File: src/rtl/otter_io_pkg.sv
// Shared definitions for the IOBUS seven-segment responder.
//  - IOBUS register addresses (data, control, status)
//  - seg_t:  cathode vector, active-low, [0]=a .. [6]=g, [7]=dp
//  - ctrl_t: control register fields {dp mask, leading-zero blank, enable}
//  - hexfont: nibble -> active-high a..g glyph lookup
package otter_io_pkg;

    localparam logic [31:0] DATA_ADDR   = 32'h1100C010;
    localparam logic [31:0] CTRL_ADDR   = 32'h1100C014;
    localparam logic [31:0] STATUS_ADDR = 32'h1100C018;

    typedef logic [7:0] seg_t;

    typedef struct packed {
        logic [3:0] dp;
        logic       blank;
        logic       en;
    } ctrl_t;

    // Bit order g..a (bit 6 = g, bit 0 = a), segment on = 1.
    localparam logic [6:0] HEXFONT [16] = '{
        7'h3F, 7'h06, 7'h5B, 7'h4F,   // 0 1 2 3
        7'h66, 7'h6D, 7'h7D, 7'h07,   // 4 5 6 7
        7'h7F, 7'h6F, 7'h77, 7'h7C,   // 8 9 A b
        7'h39, 7'h5E, 7'h79, 7'h71    // C d E F
    };

    function automatic logic [6:0] hexfont(input logic [3:0] nibble);
        return HEXFONT[nibble];
    endfunction

endpackage

File: src/rtl/sseg_hex_decoder.sv
// Combinational hex nibble to seven-segment glyph decoder.
// Ports:
//  nibble_i  in  4  hex digit value
//  seg_o     out 7  active-high segments, [0]=a .. [6]=g
module sseg_hex_decoder
    import otter_io_pkg::*;
(
    input  logic [3:0] nibble_i,
    output logic [6:0] seg_o
);

    assign seg_o = hexfont(nibble_i);

endmodule

File: src/rtl/iobus_sseg_ctrl.sv
// IOBUS responder driving the Basys3 4-digit seven-segment display.
// Firmware writes a 16-bit hex value and control bits; the block scans
// the digits on its own, one digit every REFRESH_CNT clocks.
// Ports:
//  clk         in   1   system clock
//  RST_N       in   1   synchronous active-low reset
//  IOBUS_ADDR  in   32  bus address
//  IOBUS_OUT   in   32  write data
//  IOBUS_WR    in   1   write strobe
//  RD_DATA     out  32  combinational read data, 0 when not selected
//  SEL         out  1   address hits one of the three registers
//  segs        out  8   active-low cathodes, [7]=dp
//  an          out  4   active-low one-hot anodes
module iobus_sseg_ctrl
    import otter_io_pkg::*;
#(
    parameter int unsigned REFRESH_CNT = 50000
) (
    input  logic        clk,
    input  logic        RST_N,
    input  logic [31:0] IOBUS_ADDR,
    input  logic [31:0] IOBUS_OUT,
    input  logic        IOBUS_WR,
    output logic [31:0] RD_DATA,
    output logic        SEL,
    output seg_t        segs,
    output logic [3:0]  an
);

    localparam int CNT_W = (REFRESH_CNT > 2) ? $clog2(REFRESH_CNT) : 1;
    localparam logic [CNT_W-1:0] CNT_LAST = CNT_W'(REFRESH_CNT - 1);

    typedef enum logic [1:0] {D0 = 2'd0, D1 = 2'd1, D2 = 2'd2, D3 = 2'd3} digit_e;

    logic [15:0]      data_q, data_d;
    ctrl_t            ctrl_q, ctrl_d;
    logic [CNT_W-1:0] cnt_q, cnt_d;
    digit_e           state_q, state_d;
    seg_t             segs_q, segs_d;
    logic [3:0]       an_q, an_d;

    logic             hit_data, hit_ctrl, hit_status;
    logic             tc;
    logic [3:0]       nibble;
    logic [6:0]       glyph;
    logic             blank_digit;
    logic             unused_wdata;

    assign unused_wdata = ^IOBUS_OUT[31:16];

    // Address decode and read mux
    assign hit_data   = (IOBUS_ADDR == DATA_ADDR);
    assign hit_ctrl   = (IOBUS_ADDR == CTRL_ADDR);
    assign hit_status = (IOBUS_ADDR == STATUS_ADDR);
    assign SEL        = hit_data | hit_ctrl | hit_status;

    always_comb begin
        RD_DATA = 32'h0;
        if (hit_data)   RD_DATA = {16'h0, data_q};
        if (hit_ctrl)   RD_DATA = {24'h0, ctrl_q.dp, 2'b00, ctrl_q.blank, ctrl_q.en};
        if (hit_status) RD_DATA = {30'h0, state_q};
    end

    // Register file writes
    always_comb begin
        data_d = data_q;
        ctrl_d = ctrl_q;
        if (IOBUS_WR && hit_data) data_d = IOBUS_OUT[15:0];
        if (IOBUS_WR && hit_ctrl) ctrl_d = '{dp: IOBUS_OUT[7:4], blank: IOBUS_OUT[1], en: IOBUS_OUT[0]};
    end

    // Refresh counter; tc marks the last cycle of the current digit
    always_comb begin
        cnt_d = cnt_q;
        tc    = 1'b0;
        if (!ctrl_q.en) begin
            cnt_d = '0;
        end else if (cnt_q == CNT_LAST) begin
            cnt_d = '0;
            tc    = 1'b1;
        end else begin
            cnt_d = cnt_q + 1'b1;
        end
    end

    // Digit FSM: parked on D0 while disabled, advances on terminal count
    always_comb begin
        state_d = state_q;
        if (!ctrl_q.en) begin
            state_d = D0;
        end else if (tc) begin
            unique case (state_q)
                D0: state_d = D1;
                D1: state_d = D2;
                D2: state_d = D3;
                D3: state_d = D0;
            endcase
        end
    end

    // Digit k is a leading zero when nibbles k..3 are all zero; digit 0 always shows.
    always_comb begin
        unique case (state_q)
            D0: blank_digit = 1'b0;
            D1: blank_digit = (data_q[15:4]  == 12'h0);
            D2: blank_digit = (data_q[15:8]  == 8'h0);
            D3: blank_digit = (data_q[15:12] == 4'h0);
        endcase
    end

    assign nibble = data_q[{state_q, 2'b00} +: 4];

    sseg_hex_decoder u_dec (
        .nibble_i (nibble),
        .seg_o    (glyph)
    );

    // Output register input: built from the current (post-edge) state so a
    // register write shows on the very next edge.
    always_comb begin
        an_d   = 4'hF;
        segs_d = 8'hFF;
        if (ctrl_q.en) begin
            an_d      = ~(4'b0001 << state_q);
            segs_d[7] = ~ctrl_q.dp[state_q];
            segs_d[6:0] = (ctrl_q.blank && blank_digit) ? 7'h7F : ~glyph;
        end
    end

    always_ff @(posedge clk) begin
        if (!RST_N) begin
            data_q  <= 16'h0;
            ctrl_q  <= '{dp: 4'h0, blank: 1'b1, en: 1'b1};
            cnt_q   <= '0;
            state_q <= D0;
            segs_q  <= 8'hFF;
            an_q    <= 4'hF;
        end else begin
            data_q  <= data_d;
            ctrl_q  <= ctrl_d;
            cnt_q   <= cnt_d;
            state_q <= state_d;
            segs_q  <= segs_d;
            an_q    <= an_d;
        end
    end

    assign segs = segs_q;
    assign an   = an_q;

endmodule

File: config.mk
export PLATFORM = asap7
export DESIGN_NAME = iobus_sseg_ctrl
export DESIGN_NICKNAME = d
export VERILOG_FILES = /design/src/rtl/otter_io_pkg.sv /design/src/rtl/sseg_hex_decoder.sv /design/src/rtl/iobus_sseg_ctrl.sv
export SDC_FILE = /design/constraint.sdc
export NUM_CORES = 1
export LEC_CHECK = 0
export BUFFER_PORTS_ARGS = -buffer_cell BUFx2_ASAP7_75t_R
export CORE_MARGIN = 1
export CORE_UTILIZATION = 45
export CORNER = BC
export CTS_CLUSTER_SIZE = 10
export DETAILED_ROUTE_END_ITERATION = 12
export MAX_ROUTING_LAYER = M5
export PLACE_DENSITY = 0.79
export SYNTH_ARGS = -nofsm -noshare
export SYNTH_HDL_FRONTEND = slang
export SYNTH_HIERARCHICAL = 1
export SYNTH_MINIMUM_KEEP_SIZE = 0
export SYNTH_SLANG_ARGS = --single-unit
File: constraint.sdc
# times in ps, capacitances in fF
create_clock -name clk -period 266 [get_ports clk]
set_clock_uncertainty 5 [all_clocks]
set_input_delay 66.5 -clock clk [delete_from_list [all_inputs] [get_ports clk]]
set_output_delay 66.5 -clock clk [all_outputs]
set_load 1 [all_outputs]
Word-level counts from Yosys, hierarchy flattened

Memory sizes are Yosys's and may differ from the RTL's.
Index checks and enable logic that the tools add are counted.

Input bits: 67
Word-level logic and storage cells: 51
Output and inout bits: 45
Register bits after elaboration: 52
Memory bits (read-only): 112
Memories: 1

Equal/unequal tests: 7
Order comparisons: 2
Add/subtract/negate cells: 1
Reductions and logical operators: 10
Multiplexer cells: 11
Shift-type cells: 2
Bitwise logic cells: 8

Memories:

| memory           | depth | width | rd ports | clocked after Yosys merged registers in | write ports | RTL line           | source |
|---|---|---|---|---|---|---|---|
| (name not given) | 16    | 7     | 1        | 0                                       | 0           | otter_io_pkg.sv:29 | `return HEXFONT[nibble];` |

Operator list:

| kind                  | number |
|---|---|
| $eq 32x29->1 const B  | 3 |
| $mux 32               | 2 |
| $add 16x1->16 const B | 1 |
| $eq 16x16->1 const B  | 1 |
| $mux 16               | 1 |
| $shiftx 16x5->4       | 1 |
| $mux 7                | 2 |
| $logic_not 12->1      | 1 |
| $logic_not 8->1       | 1 |
| $pmux 2 s4            | 1 |
| $not 7->7             | 1 |
| $reduce_or 3->1       | 2 |
| $ge 5x5->1 const B    | 1 |
| $not 4->5             | 1 |
| $eq 2x2->1 const B    | 2 |
| $logic_not 4->1       | 1 |
| $not 4->4             | 1 |
| $pmux 1 s4            | 1 |
| $shl 1x2->4 const A   | 1 |
| $logic_and 1x1->1     | 3 |
| $lt 2x3->1 const B    | 1 |
| $mux 1                | 3 |
| $not 1->1             | 3 |
| $bmux 1 s2            | 1 |
| 4 further kinds       | 5 |

Longest topological paths before layout

Gate-level depths: netlist (run 1).

Word-level depth: 6
Mapped depth: 9
Mapped depth without buffers: 7

Hierarchy

The synthesis (run 1) kept the hierarchy.

Modules (own cells, without submodules):

| module           | area each (µm²) | times used | cells each | sequential area each (µm²) |
|---|---|---|---|---|
| iobus_sseg_ctrl  | 38.579          | 1          | 310        | 15.163 |
| sseg_hex_decoder | 3.616           | 1          | 34         | 0.000 |

Worst setup path after synthesis (run 1)

OpenSTA, ideal clock, no wires.

Kind: input to output
Start point: in IOBUS_ADDR[19]
End point: out RD_DATA[4]
Stages on the path: 6
Data arrival time: 219.0 ps
Path buffers: 1
Required time: 194.5 ps
Setup slack: -24.5 ps
Cell sequence: OR4x1 > OR5x1 > OR4x1 > OR2x2 > BUFx3 > OAI22x1

Longest elaborated chain between the ends: 4
Elaborated cells on any way between the ends: 6
Those cells by class: eq/ne (3); mux (3)

RTL lines:

| item         | RTL line              | source |
|---|---|---|
| from (decl)  | iobus_sseg_ctrl.sv:21 | `input logic [31:0] IOBUS_ADDR,` |
| $eq 32x29->1 | iobus_sseg_ctrl.sv:52 | `assign hit_data = (IOBUS_ADDR == DATA_ADDR);` |
| $mux 16      | iobus_sseg_ctrl.sv:59 | `if (hit_data) RD_DATA = {16'h0, data_q};` |
| $mux 32      | iobus_sseg_ctrl.sv:60 | `if (hit_ctrl) RD_DATA = {24'h0, ctrl_q.dp, 2'b00, ctrl_q.blank, ctrl_q.en};` |
| $mux 32 (*)  | iobus_sseg_ctrl.sv:61 | `if (hit_status) RD_DATA = {30'h0, state_q};` |
| to (decl)    | iobus_sseg_ctrl.sv:24 | `output logic [31:0] RD_DATA,` |

Every way passes the cells marked *; elsewhere a longest branch is shown, timed or not.

Final worst setup path (run 1)

Start point: in IOBUS_ADDR[1]
End point: out RD_DATA[7]

The elaborated chain is that of the path after synthesis.

==> results of run 1 <==
## metal layers
| metal | up-vias | wire, microns | GRT usage |
|---|---|---|---|
| M6 | 0 | 0 | - |
| M4 | 48 | 71 | 0.0263 |
| M1 | 1323 | - | - |
| M7 | - | 0 | - |
| M2 | 1625 | 312 | 0.160 |
| M5 | 0 | 49 | 0.0257 |
| M3 | 165 | 346 | 0.127 |
## how the worst max path moves through the flow
stage                         startpoint    endpoint  slack [ps]  cells after the start
final                      IOBUS_ADDR[1]  RD_DATA[7]         -32                      8
after global routing      IOBUS_ADDR[19]  RD_DATA[7]         -36                      8
after CTS                 IOBUS_ADDR[30]  RD_DATA[7]         -38                      8
after detailed placement  IOBUS_ADDR[19]  RD_DATA[7]         -40                      8
after global placement    IOBUS_ADDR[19]  RD_DATA[7]         -39                      8
after floorplan           IOBUS_ADDR[19]  RD_DATA[4]          -9                      6
## cell usage in the layout, fill, tap and decap left out, drive strengths merged, types with 9 or more instances in the layout
cell type | netlist | routed
AND2 | 12 | 12
AND3 | 14 | 14
AO21 | 9 | 9
BUF | 35 | 105
DFFHQN | 52 | 52
INV | 41 | 42
NAND2 | 28 | 28
NOR2 | 17 | 17
OA211 | 31 | 31
OAI21 | 23 | 23
OR2 | 12 | 12
OR3 | 23 | 23
OR4 | 15 | 15
TIELO | 1 | 16
## what timing repair did
item | CTS | global route
hold buffers | 0 | 0
setup buffers | 1 | 1
gates resized for setup | 24 | 3
pin swaps | 10 | 7
setup endpoints to repair | 17 | 17
## final cells by class
type / instances / area share
repair buffers: 98 / 0.159
well taps: 70 / 0.0401
inverters: 41 / 0.0352
tie cells: 16 / 0.0137
clock inverters: 1 / 0.00143
multi-input cells: 215 / 0.439
clock buffers: 7 / 0.0132
flip-flops and latches: 52 / 0.298
## synthesized netlist by cell type (3+ instances only)
master | count | area (sq um)
OR3x1 | 23 | 2.01
INVx1 | 41 | 1.79
BUFx2 | 26 | 1.90
OR2x2 | 10 | 0.875
AND3x1 | 14 | 1.22
AOI21x1 | 3 | 0.350
BUFx6f | 5 | 0.729
AND2x2 | 12 | 1.05
AND4x1 | 6 | 0.612
DFFHQNx1 | 52 | 15.2
OR4x1 | 14 | 1.43
OAI22x1 | 4 | 0.583
NAND2x1 | 28 | 2.45
XOR2x2 | 3 | 0.481
OAI21x1 | 23 | 2.68
BUFx3 | 4 | 0.350
NOR2x1 | 17 | 1.49
AO21x1 | 9 | 0.787
OA211x2 | 31 | 3.62
## power groups by stage
| stage | Sequential (mW) | Clock [mW] | Combinational, mW |
|---|---|---|---|
| floorplan | 0.309 | 0 | 0.0210 |
| global placement | 0.309 | 0 | 0.0369 |
| detailed placement | 0.309 | 0 | 0.0374 |
| CTS | 0.298 | 0.154 | 0.0383 |
| global route | 0.298 | 0.162 | 0.0410 |
| finish | 0.298 | 0.151 | 0.0388 |
## cell families after synthesis
family	count (synthesis)	synth area share
and+or+nand+nor	132	0.290
AOI/OAI and AO/OA	77	0.215
buffers and inverters	76	0.113
DFF	52	0.359
xor gates and xnor gates	5	0.0190
adders and majority gates	1	0.00311
other	1	0.00104
## sequential cells by signal, indices dropped and copies added, names as in the netlist
signal / flops
an: 4
ctrl_q: 6
cnt_q: 16
data_q: 16
state_q: 2
segs: 8
## worst reg2reg max path, delay by kind of cell, from the launching register on
family / cells / stage delay, ps
compound gates: 3 / 73
flops: 1 / 52
simple gates: 2 / 42
buf+inv: 3 / 73
## through the flow
stage               std cells  setup TNS [ps]   util  hold slack (ps)  area, sq um
floorplan                 359           -90.9      -             39.2         42.9
global placement          490            -521  0.544             40.2         49.4
detailed placement        490            -536  0.544             40.0         49.4
CTS                       499            -492  0.559             34.8         50.7
global route              500            -510  0.560             32.3         50.9
finish                    500            -435  0.560             35.7         50.9
==> results.py, run 1 <==
metrics = {
    "status": {
        "status": "finished, violations left",
        "violations": "negative setup slack",
    },
    "routing": {
        "wl_per_cell_microns": 1.56,
        "drtIter0Drc": 95,
        "dr.pass1.iters": 4,
        "drc": 0,
        "drtAntennaViolNets": 0,
        "drt_wl_total_microns": 779,
        "vias": 3161,
        "routed_via_density": 6.32,
    },
    "hold_path": {
        "hp-start": "IOBUS_OUT[14]",
        "holdPathStages": 2,
        "hold_class": "in -> reg",
        "hold_end": "data_q[14]",
    },
    "critical_path": {
        "critPathArrivalTime_ps": 227,
        "startpoint_type": "primary input",
        "r2r-end": "segs[6]",
        "required_ps": 195,
        "cpPeakStageDelay_ps": 30,
        "cp_num_buf_inv": 3,
        "reg2reg_depth": 8,
        "r2r-start": "state_q[0]",
        "r2r_slack_ps": 15,
        "cp-end-kind": "output port",
        "worstPathCellList": "BUFx2 -> OR4x1 -> OR3x1 -> BUFx3 -> OR4x1 -> OR2x2 -> OAI22x1 -> BUFx3",
        "path_delay_family": "simple AND/OR/NAND/NOR gates",
        "crit_fanout": 4,
        "critPathSlowestCell": "OR4x1",
        "criticalPathCategory": "in -> out",
    },
    "clocking": {
        "clk_pin_slew_worst_paths_ps": 35,
        "cts_tree": "built",
        "root_buffer": "BUFx2",
        "cts_sinks": 52,
        "h-tree-depth": 2,
        "cts_buffer_depth": 2,
        "cts_buffers": 5,
        "clk_latency_ps": 42,
    },
    "cells_and_area": {
        "antenna_cells": 0,
        "synthToLayoutAreaGrowth_pct": 20.6,
        "fin_nets": 496,
        "multi_input_area_sq_um": 22.4,
        "drive_above_1_share": 0.407,
        "ff_latch_area_sq_um": 15.2,
        "fill_cells": 478,
    },
    "grt": {
        "grt_pass1_wl_mm": 1.26,
        "grt_pass1_vias": 2940,
        "grt_max_degree": 24,
        "track_usage": 0.0903,
        "overflow": 0,
    },
    "sta": {
        "min_period_over_period": 1.12,
        "rsz0062_at_grt": "true",
        "worst_slack_ps": -32.3,
        "max_slew_margin": 0.776,
        "max_freq_ghz": 3.35,
        "period_minus_slack_ps": 298,
        "setup_viol": 17,
        "finalMaxSlewViolations": 0,
        "final_hold_viol_count": 0,
        "tightest_slew_ps": 71.7,
    },
    "power_and_ir_drop": {
        "p_switching_uw": 112,
        "seq_power_share": 0.610,
        "peakVddDrop_mv": 3.38,
        "power.clock.fraction": 0.311,
        "powerDensity_mw_per_mm2": 9590,
        "finalPower_uw": 488,
        "intPower_uw": 376,
        "p_leak_nw": 34.7,
        "swShare": 0.230,
        "pwr-share-comb": 0.080,
    },
    "placement": {
        "dpl.hpwl_microns": 625,
        "preCtsSetupSlack_ps": -39.9,
        "portBuffers": 79,
        "gp_congestion": 0.580,
    },
    "synth": {
        "synth_cells": 344,
        "synth-seq-cells": 52,
        "synth.avg_cell_area_sq_um": 0.123,
        "synth_area_sq_um": 42.2,
        "ys_warn_count": 33,
        "async_reset_ff_frac": 0,
        "synth_cell_types": 32,
        "synthFlopType": "DFFHQNx1",
        "yosysSeqAreaShare": 0.359,
    },
    "die": {
        "die_area_sq_um": 136,
        "core_area_sq_um": 90.8,
        "rows": 35,
        "die_w_microns": 11.7,
        "ios": 112,
        "start_util": 0.465,
        "die_h_microns": 11.7,
    },
    "run": {
        "drv_cap": 0,
    },
}
No activity file was read; power rests on OpenSTA's default activity.
==> run 2, diff against run 1 <==
Settings changed: REMOVE_ABC_BUFFERS set to 1.
==> results.py, run 2 (synthesis gave the netlist of run 1 again) <==
metrics = {
    "die": {
        "die_area_sq_um": 136,
        "core_area_sq_um": 90.8,
        "start_util": 0.465,
        "die_w_microns": 11.7,
        "rows": 35,
        "die_h_microns": 11.7,
        "ios": 112,
    },
    "sta": {
        "max_slew_margin": 0.775,
        "final_hold_viol_count": 0,
        "setup-tns-final_ps": -465,
        "setup_viol": 17,
        "period_minus_slack_ps": 301,
        "tightest_slew_ps": 72.1,
        "worst_slack_ps": -34.7,
        "max_freq_ghz": 3.33,
        "finalMaxSlewViolations": 0,
        "min_period_over_period": 1.13,
        "rsz0062_at_grt": "true",
    },
    "critical_path": {
        "critPathSlowestCell": "OR5x1",
        "worstSetupEndpoint": "RD_DATA[4]",
        "startpoint": "IOBUS_ADDR[30]",
        "r2r-start": "state_q[0]",
        "critPathArrivalTime_ps": 229,
        "required_ps": 195,
        "startpoint_type": "primary input",
        "cpPeakStageDelay_ps": 29,
        "reg2reg_depth": 8,
        "criticalPathCategory": "in -> out",
        "r2r-end": "segs[6]",
        "r2r_slack_ps": 19,
        "cp-end-kind": "output port",
        "worstPathCellList": "BUFx6f -> OR4x1 -> OR5x1 -> BUFx3 -> OR4x1 -> OR2x2 -> OAI22x1 -> BUFx3",
        "crit_fanout": 4,
    },
    "grt": {
        "grt_max_degree": 24,
        "grt_pass1_vias": 3085,
        "overflow": 0,
        "track_usage": 0.0939,
        "grt_pass1_wl_mm": 1.32,
    },
    "power_and_ir_drop": {
        "p_leak_nw": 35.5,
        "peakVddDrop_mv": 4.49,
        "powerDensity_mw_per_mm2": 11200,
    },
    "routing": {
        "routed_via_density": 6.19,
        "drtIter0Drc": 79,
        "wl_m2_microns": 302,
        "m3_length_microns": 370,
        "drt_wl_total_microns": 803,
        "vias": 3093,
        "drc": 0,
        "dr.pass1.iters": 4,
        "wl_per_cell_microns": 1.61,
        "route.m4.wl_microns": 56,
        "drtAntennaViolNets": 0,
    },
    "clocking": {
        "cts_sinks": 52,
        "clk_latency_ps": 46,
        "root_buffer": "BUFx2",
        "clk_pin_slew_worst_paths_ps": 39,
        "cts_hold_buffers": 0,
        "cts_buffer_depth": 2,
        "cts_tree": "built",
        "cts_buffers": 5,
        "h-tree-depth": 2,
    },
    "placement": {
        "preCtsSetupSlack_ps": -50.9,
        "dpl.hpwl_microns": 646,
        "portBuffers": 79,
        "placed_area_sq_um": 49.4,
        "placed_cells": 490,
        "gp_congestion": 0.582,
    },
    "cells_and_area": {
        "layout_common_cells": "BUFx2, DFFHQNx1, INVx1",
        "drive_above_1_share": 0.412,
        "final_common_cell": "BUFx2",
        "synthToLayoutAreaGrowth_pct": 22.1,
        "post-route-cell-area_sq_um": 51.5,
        "finalNonFillerCells": 500,
        "antenna_cells": 0,
        "fin_nets": 496,
    },
    "run": {
        "drv_cap": 0,
    },
    "status": {
        "violations": "negative setup slack",
        "status": "finished, violations left",
    },
    "hold_path": {
        "holdPathStages": 2,
        "hold_class": "in -> reg",
    },
}
run 2: cell types whose count changed in the layout (fill, tap and decap cells not counted):
cell,before,now
OR4x1,14,13
INVx3,1,0
OR3x2,0,1
BUFx24,0,2
BUFx12,1,0
BUFx3,30,33
OR4x2,1,2
OR3x1,23,22
BUFx2,67,64
BUFx6f,7,6
INVx8,0,1
run 2: area by class of cell:
| cell class | instances | area (sq um) |
|---|---|---|
| fillers | 471 | 39.3 |
| multi-input cells | 215 | 22.4 |
| tie cells | 16 | 0.700 |
| clock inverters | 1 | 0.146 |
| repair buffers | 98 | 8.06 |
| flip-flops and latches | 52 | 15.2 |
| clock buffers | 7 | 1.24 |
| inverters | 41 | 1.79 |
| well taps | 70 | 2.04 |
run 2: what timing repair did:
action                     in CTS  in global routing
resized for setup              27                  2
setup endpoints to repair      17                 17
setup buffers                   1                  1
pin swaps                       9                  6
run 2: through the flow:
step / total power, mW / hold slack (ps) / util
after global routing: 0.588 / 31.5 / 0.567
after detailed placement: 0.346 / 40.1 / 0.544
after global placement: 0.346 / 40.1 / 0.544
after CTS: 0.578 / 33.1 / 0.566
final: 0.576 / 33.5 / 0.567
after floorplan: 0.323 / 39.2 / -
run 2: worst max-delay path, delay by kind of cell:
kind                   cells  cell delay, ps
AND/OR/NAND/NOR            4             107
AO/OA/AOI/OAI              1              14
buffers and inverters      3              39
run 2: worst min path at each step:
| stage | endpoint | startpoint |
|---|---|---|
| floorplan | cnt_q[3] | cnt_q[3] |
| global placement | cnt_q[3] | cnt_q[3] |
| detailed placement | cnt_q[3] | cnt_q[3] |
| CTS | data_q[9] | IOBUS_OUT[9] |
| global route | data_q[9] | IOBUS_OUT[9] |
| finish | data_q[9] | IOBUS_OUT[9] |
run 2: routing by layer:
layer | share of wire | vias up | GRT usage
M6 | 0 | 0 | -
M3 | 0.46 | 173 | 0.143
M2 | 0.38 | 1531 | 0.158
M7 | 0 | - | -
M1 | - | 1323 | -
M5 | 0.091 | 0 | 0.0328
M4 | 0.070 | 66 | 0.0174
run 2: where the power goes:
part | leakage [nW] | switching (mW) | internal (mW)
sequential | 8.18 | 0.00250 | 0.295
combinational | 26.1 | 0.0167 | 0.0219
clock | 1.26 | 0.108 | 0.132
==> run 3, diff against run 2 <==
==> constraint.sdc (replaced) <==
# times in ps, capacitances in fF
create_clock -name clk -period 266 [get_ports clk]
set_clock_uncertainty 5 [all_clocks]
set_input_delay 79.8 -clock clk [delete_from_list [all_inputs] [get_ports clk]]
set_output_delay 79.8 -clock clk [all_outputs]
set_load 1 [all_outputs]
==> results.py, run 3 (synthesis gave the netlist of run 1 again) <==
metrics = {
    "cells_and_area": {
        "fin_nets": 497,
        "finalNonFillerCells": 501,
        "fin_util": 0.565,
        "final_common_cell": "BUFx2",
        "drive_above_1_share": 0.411,
        "synthToLayoutAreaGrowth_pct": 21.6,
        "antenna_cells": 0,
        "layout_common_cells": "BUFx2, DFFHQNx1, INVx1",
    },
    "sta": {
        "max_slew_margin": 0.781,
        "period_minus_slack_ps": 329,
        "max_freq_ghz": 3.04,
        "setup_viol": 17,
        "worst_slack_ps": -63.0,
        "rsz0062_at_grt": "true",
        "finalMaxSlewViolations": 0,
        "tightest_slew_ps": 69.9,
        "min_period_over_period": 1.24,
        "hold_ws_ps": 43.0,
        "final_hold_viol_count": 0,
        "setup-tns-final_ps": -905,
    },
    "routing": {
        "drtIter0Drc": 42,
        "routed_via_density": 6.45,
        "drtAntennaViolNets": 0,
        "vias": 3232,
        "wl_per_cell_microns": 1.65,
        "drc": 0,
        "dr.pass1.iters": 4,
        "drt_wl_total_microns": 827,
    },
    "critical_path": {
        "cp-end-kind": "output port",
        "reg2reg_depth": 8,
        "startpoint": "IOBUS_ADDR[30]",
        "path_delay_family": "simple AND/OR/NAND/NOR gates",
        "cp_num_cells": 8,
        "cpPeakStageDelay_ps": 29,
        "crit_fanout": 4,
        "criticalPathCategory": "in -> out",
        "worstPathCellList": "BUFx6f -> OR4x1 -> OR5x1 -> BUFx3 -> OR4x1 -> OR2x2 -> OAI22x1 -> BUFx3",
        "required_ps": 181,
        "cp_num_buf_inv": 3,
        "r2r_slack_ps": 19,
        "startpoint_type": "primary input",
        "critPathArrivalTime_ps": 244,
        "r2r-end": "segs[6]",
        "worstSetupEndpoint": "RD_DATA[4]",
        "r2r-start": "state_q[0]",
        "critPathSlowestCell": "OR5x1",
    },
    "clocking": {
        "clk_pin_slew_worst_paths_ps": 34,
        "cts_buffer_depth": 2,
        "cts_hold_buffers": 0,
        "clk_latency_ps": 43,
        "h-tree-depth": 2,
        "cts_tree": "built",
        "root_buffer": "BUFx2",
        "cts_sinks": 52,
        "cts_buffers": 5,
    },
    "power_and_ir_drop": {
        "intPower_uw": 407,
        "p_switching_uw": 114,
        "peakVddDrop_mv": 2.78,
        "seq_power_share": 0.571,
        "finalPower_uw": 521,
        "p_leak_nw": 35.4,
        "powerDensity_mw_per_mm2": 10200,
        "swShare": 0.219,
        "pwr-share-comb": 0.075,
        "power.clock.fraction": 0.354,
    },
    "die": {
        "die_w_microns": 11.7,
        "start_util": 0.465,
        "core_area_sq_um": 90.8,
        "die_area_sq_um": 136,
        "rows": 35,
        "die_h_microns": 11.7,
        "ios": 112,
    },
    "grt": {
        "grt_pass1_vias": 3132,
        "track_usage": 0.0953,
        "grt_max_degree": 24,
        "grt_pass1_wl_mm": 1.34,
        "overflow": 0,
    },
    "placement": {
        "portBuffers": 79,
        "gp_congestion": 0.582,
        "dpl.hpwl_microns": 657,
        "placed_cells": 492,
    },
    "run": {
        "drv_cap": 0,
    },
    "status": {
        "status": "finished, violations left",
        "violations": "negative setup slack",
    },
    "hold_path": {
        "hold_class": "reg -> reg",
        "holdPathStages": 2,
    },
}
==> run 3: cell count changes in the layout (fill, tap and decap cells not counted), sizes merged <==
cell / previous run / this run
BUF: 105 / 107
INV: 42 / 41
==> run 3: worst min path at each step <==
stage | start | endpoint | slack (ps)
CTS | cnt_q[14] | cnt_q[15] | 42
detailed placement | cnt_q[3] | cnt_q[3] | 42
floorplan | cnt_q[3] | cnt_q[3] | 39
finish | cnt_q[14] | cnt_q[15] | 43
global placement | cnt_q[3] | cnt_q[3] | 40
global route | cnt_q[3] | cnt_q[3] | 45
==> run 3: metal layers <==
metal  wire, microns  global-route usage  share of wire  up-vias
M3               396               0.147           0.48      190
M4                53              0.0195          0.064       68
M5                65              0.0303          0.079        0
M1                 -                   -              -     1325
M2               312               0.160           0.38     1649
M7                 0                   -              0        -
M6                 0                   -              0        0
==> run 3: area by class of cell <==
class,instances,area (sq um)
fillers,500,39.5
multi-input cells,215,22.4
flip-flops and latches,52,15.2
repair buffers,99,8.25
well taps,70,2.04
inverters,41,1.79
clock buffers,8,0.991
tie cells,16,0.700
==> run 3: power groups by stage <==
stage	logic (mW)	registers, mW	clock network (mW)
2_1_floorplan	0.0141	0.309	0
3_3_place_gp	0.0376	0.309	0
3_5_place_dp	0.0381	0.309	0
4_1_cts	0.0391	0.298	0.185
5_1_grt	0.0416	0.298	0.192
6_report	0.0393	0.298	0.184
==> run 3: worst register-to-register path, delay by kind of cell (launching register included) <==
kind	cells	stage delay, ps
flip-flops	1	44
AO/OA/AOI/OAI	3	74
buffers and inverters	3	73
AND/OR/NAND/NOR	2	42
==> run 3: per-stage QoR <==
stage / area, sq um / setup WS, ps
finish: 51.3 / -63.0
global route: 51.3 / -63.7
CTS: 51.3 / -61.2
detailed placement: 49.7 / -75.3
global placement: 49.7 / -73.6
floorplan: 39.9 / -46.4
==> run 3: repair_timing <==
item,CTS,global route
resized for setup,27,0
setup endpoints to repair,17,17
setup buffers,1,0
pin swaps,13,2
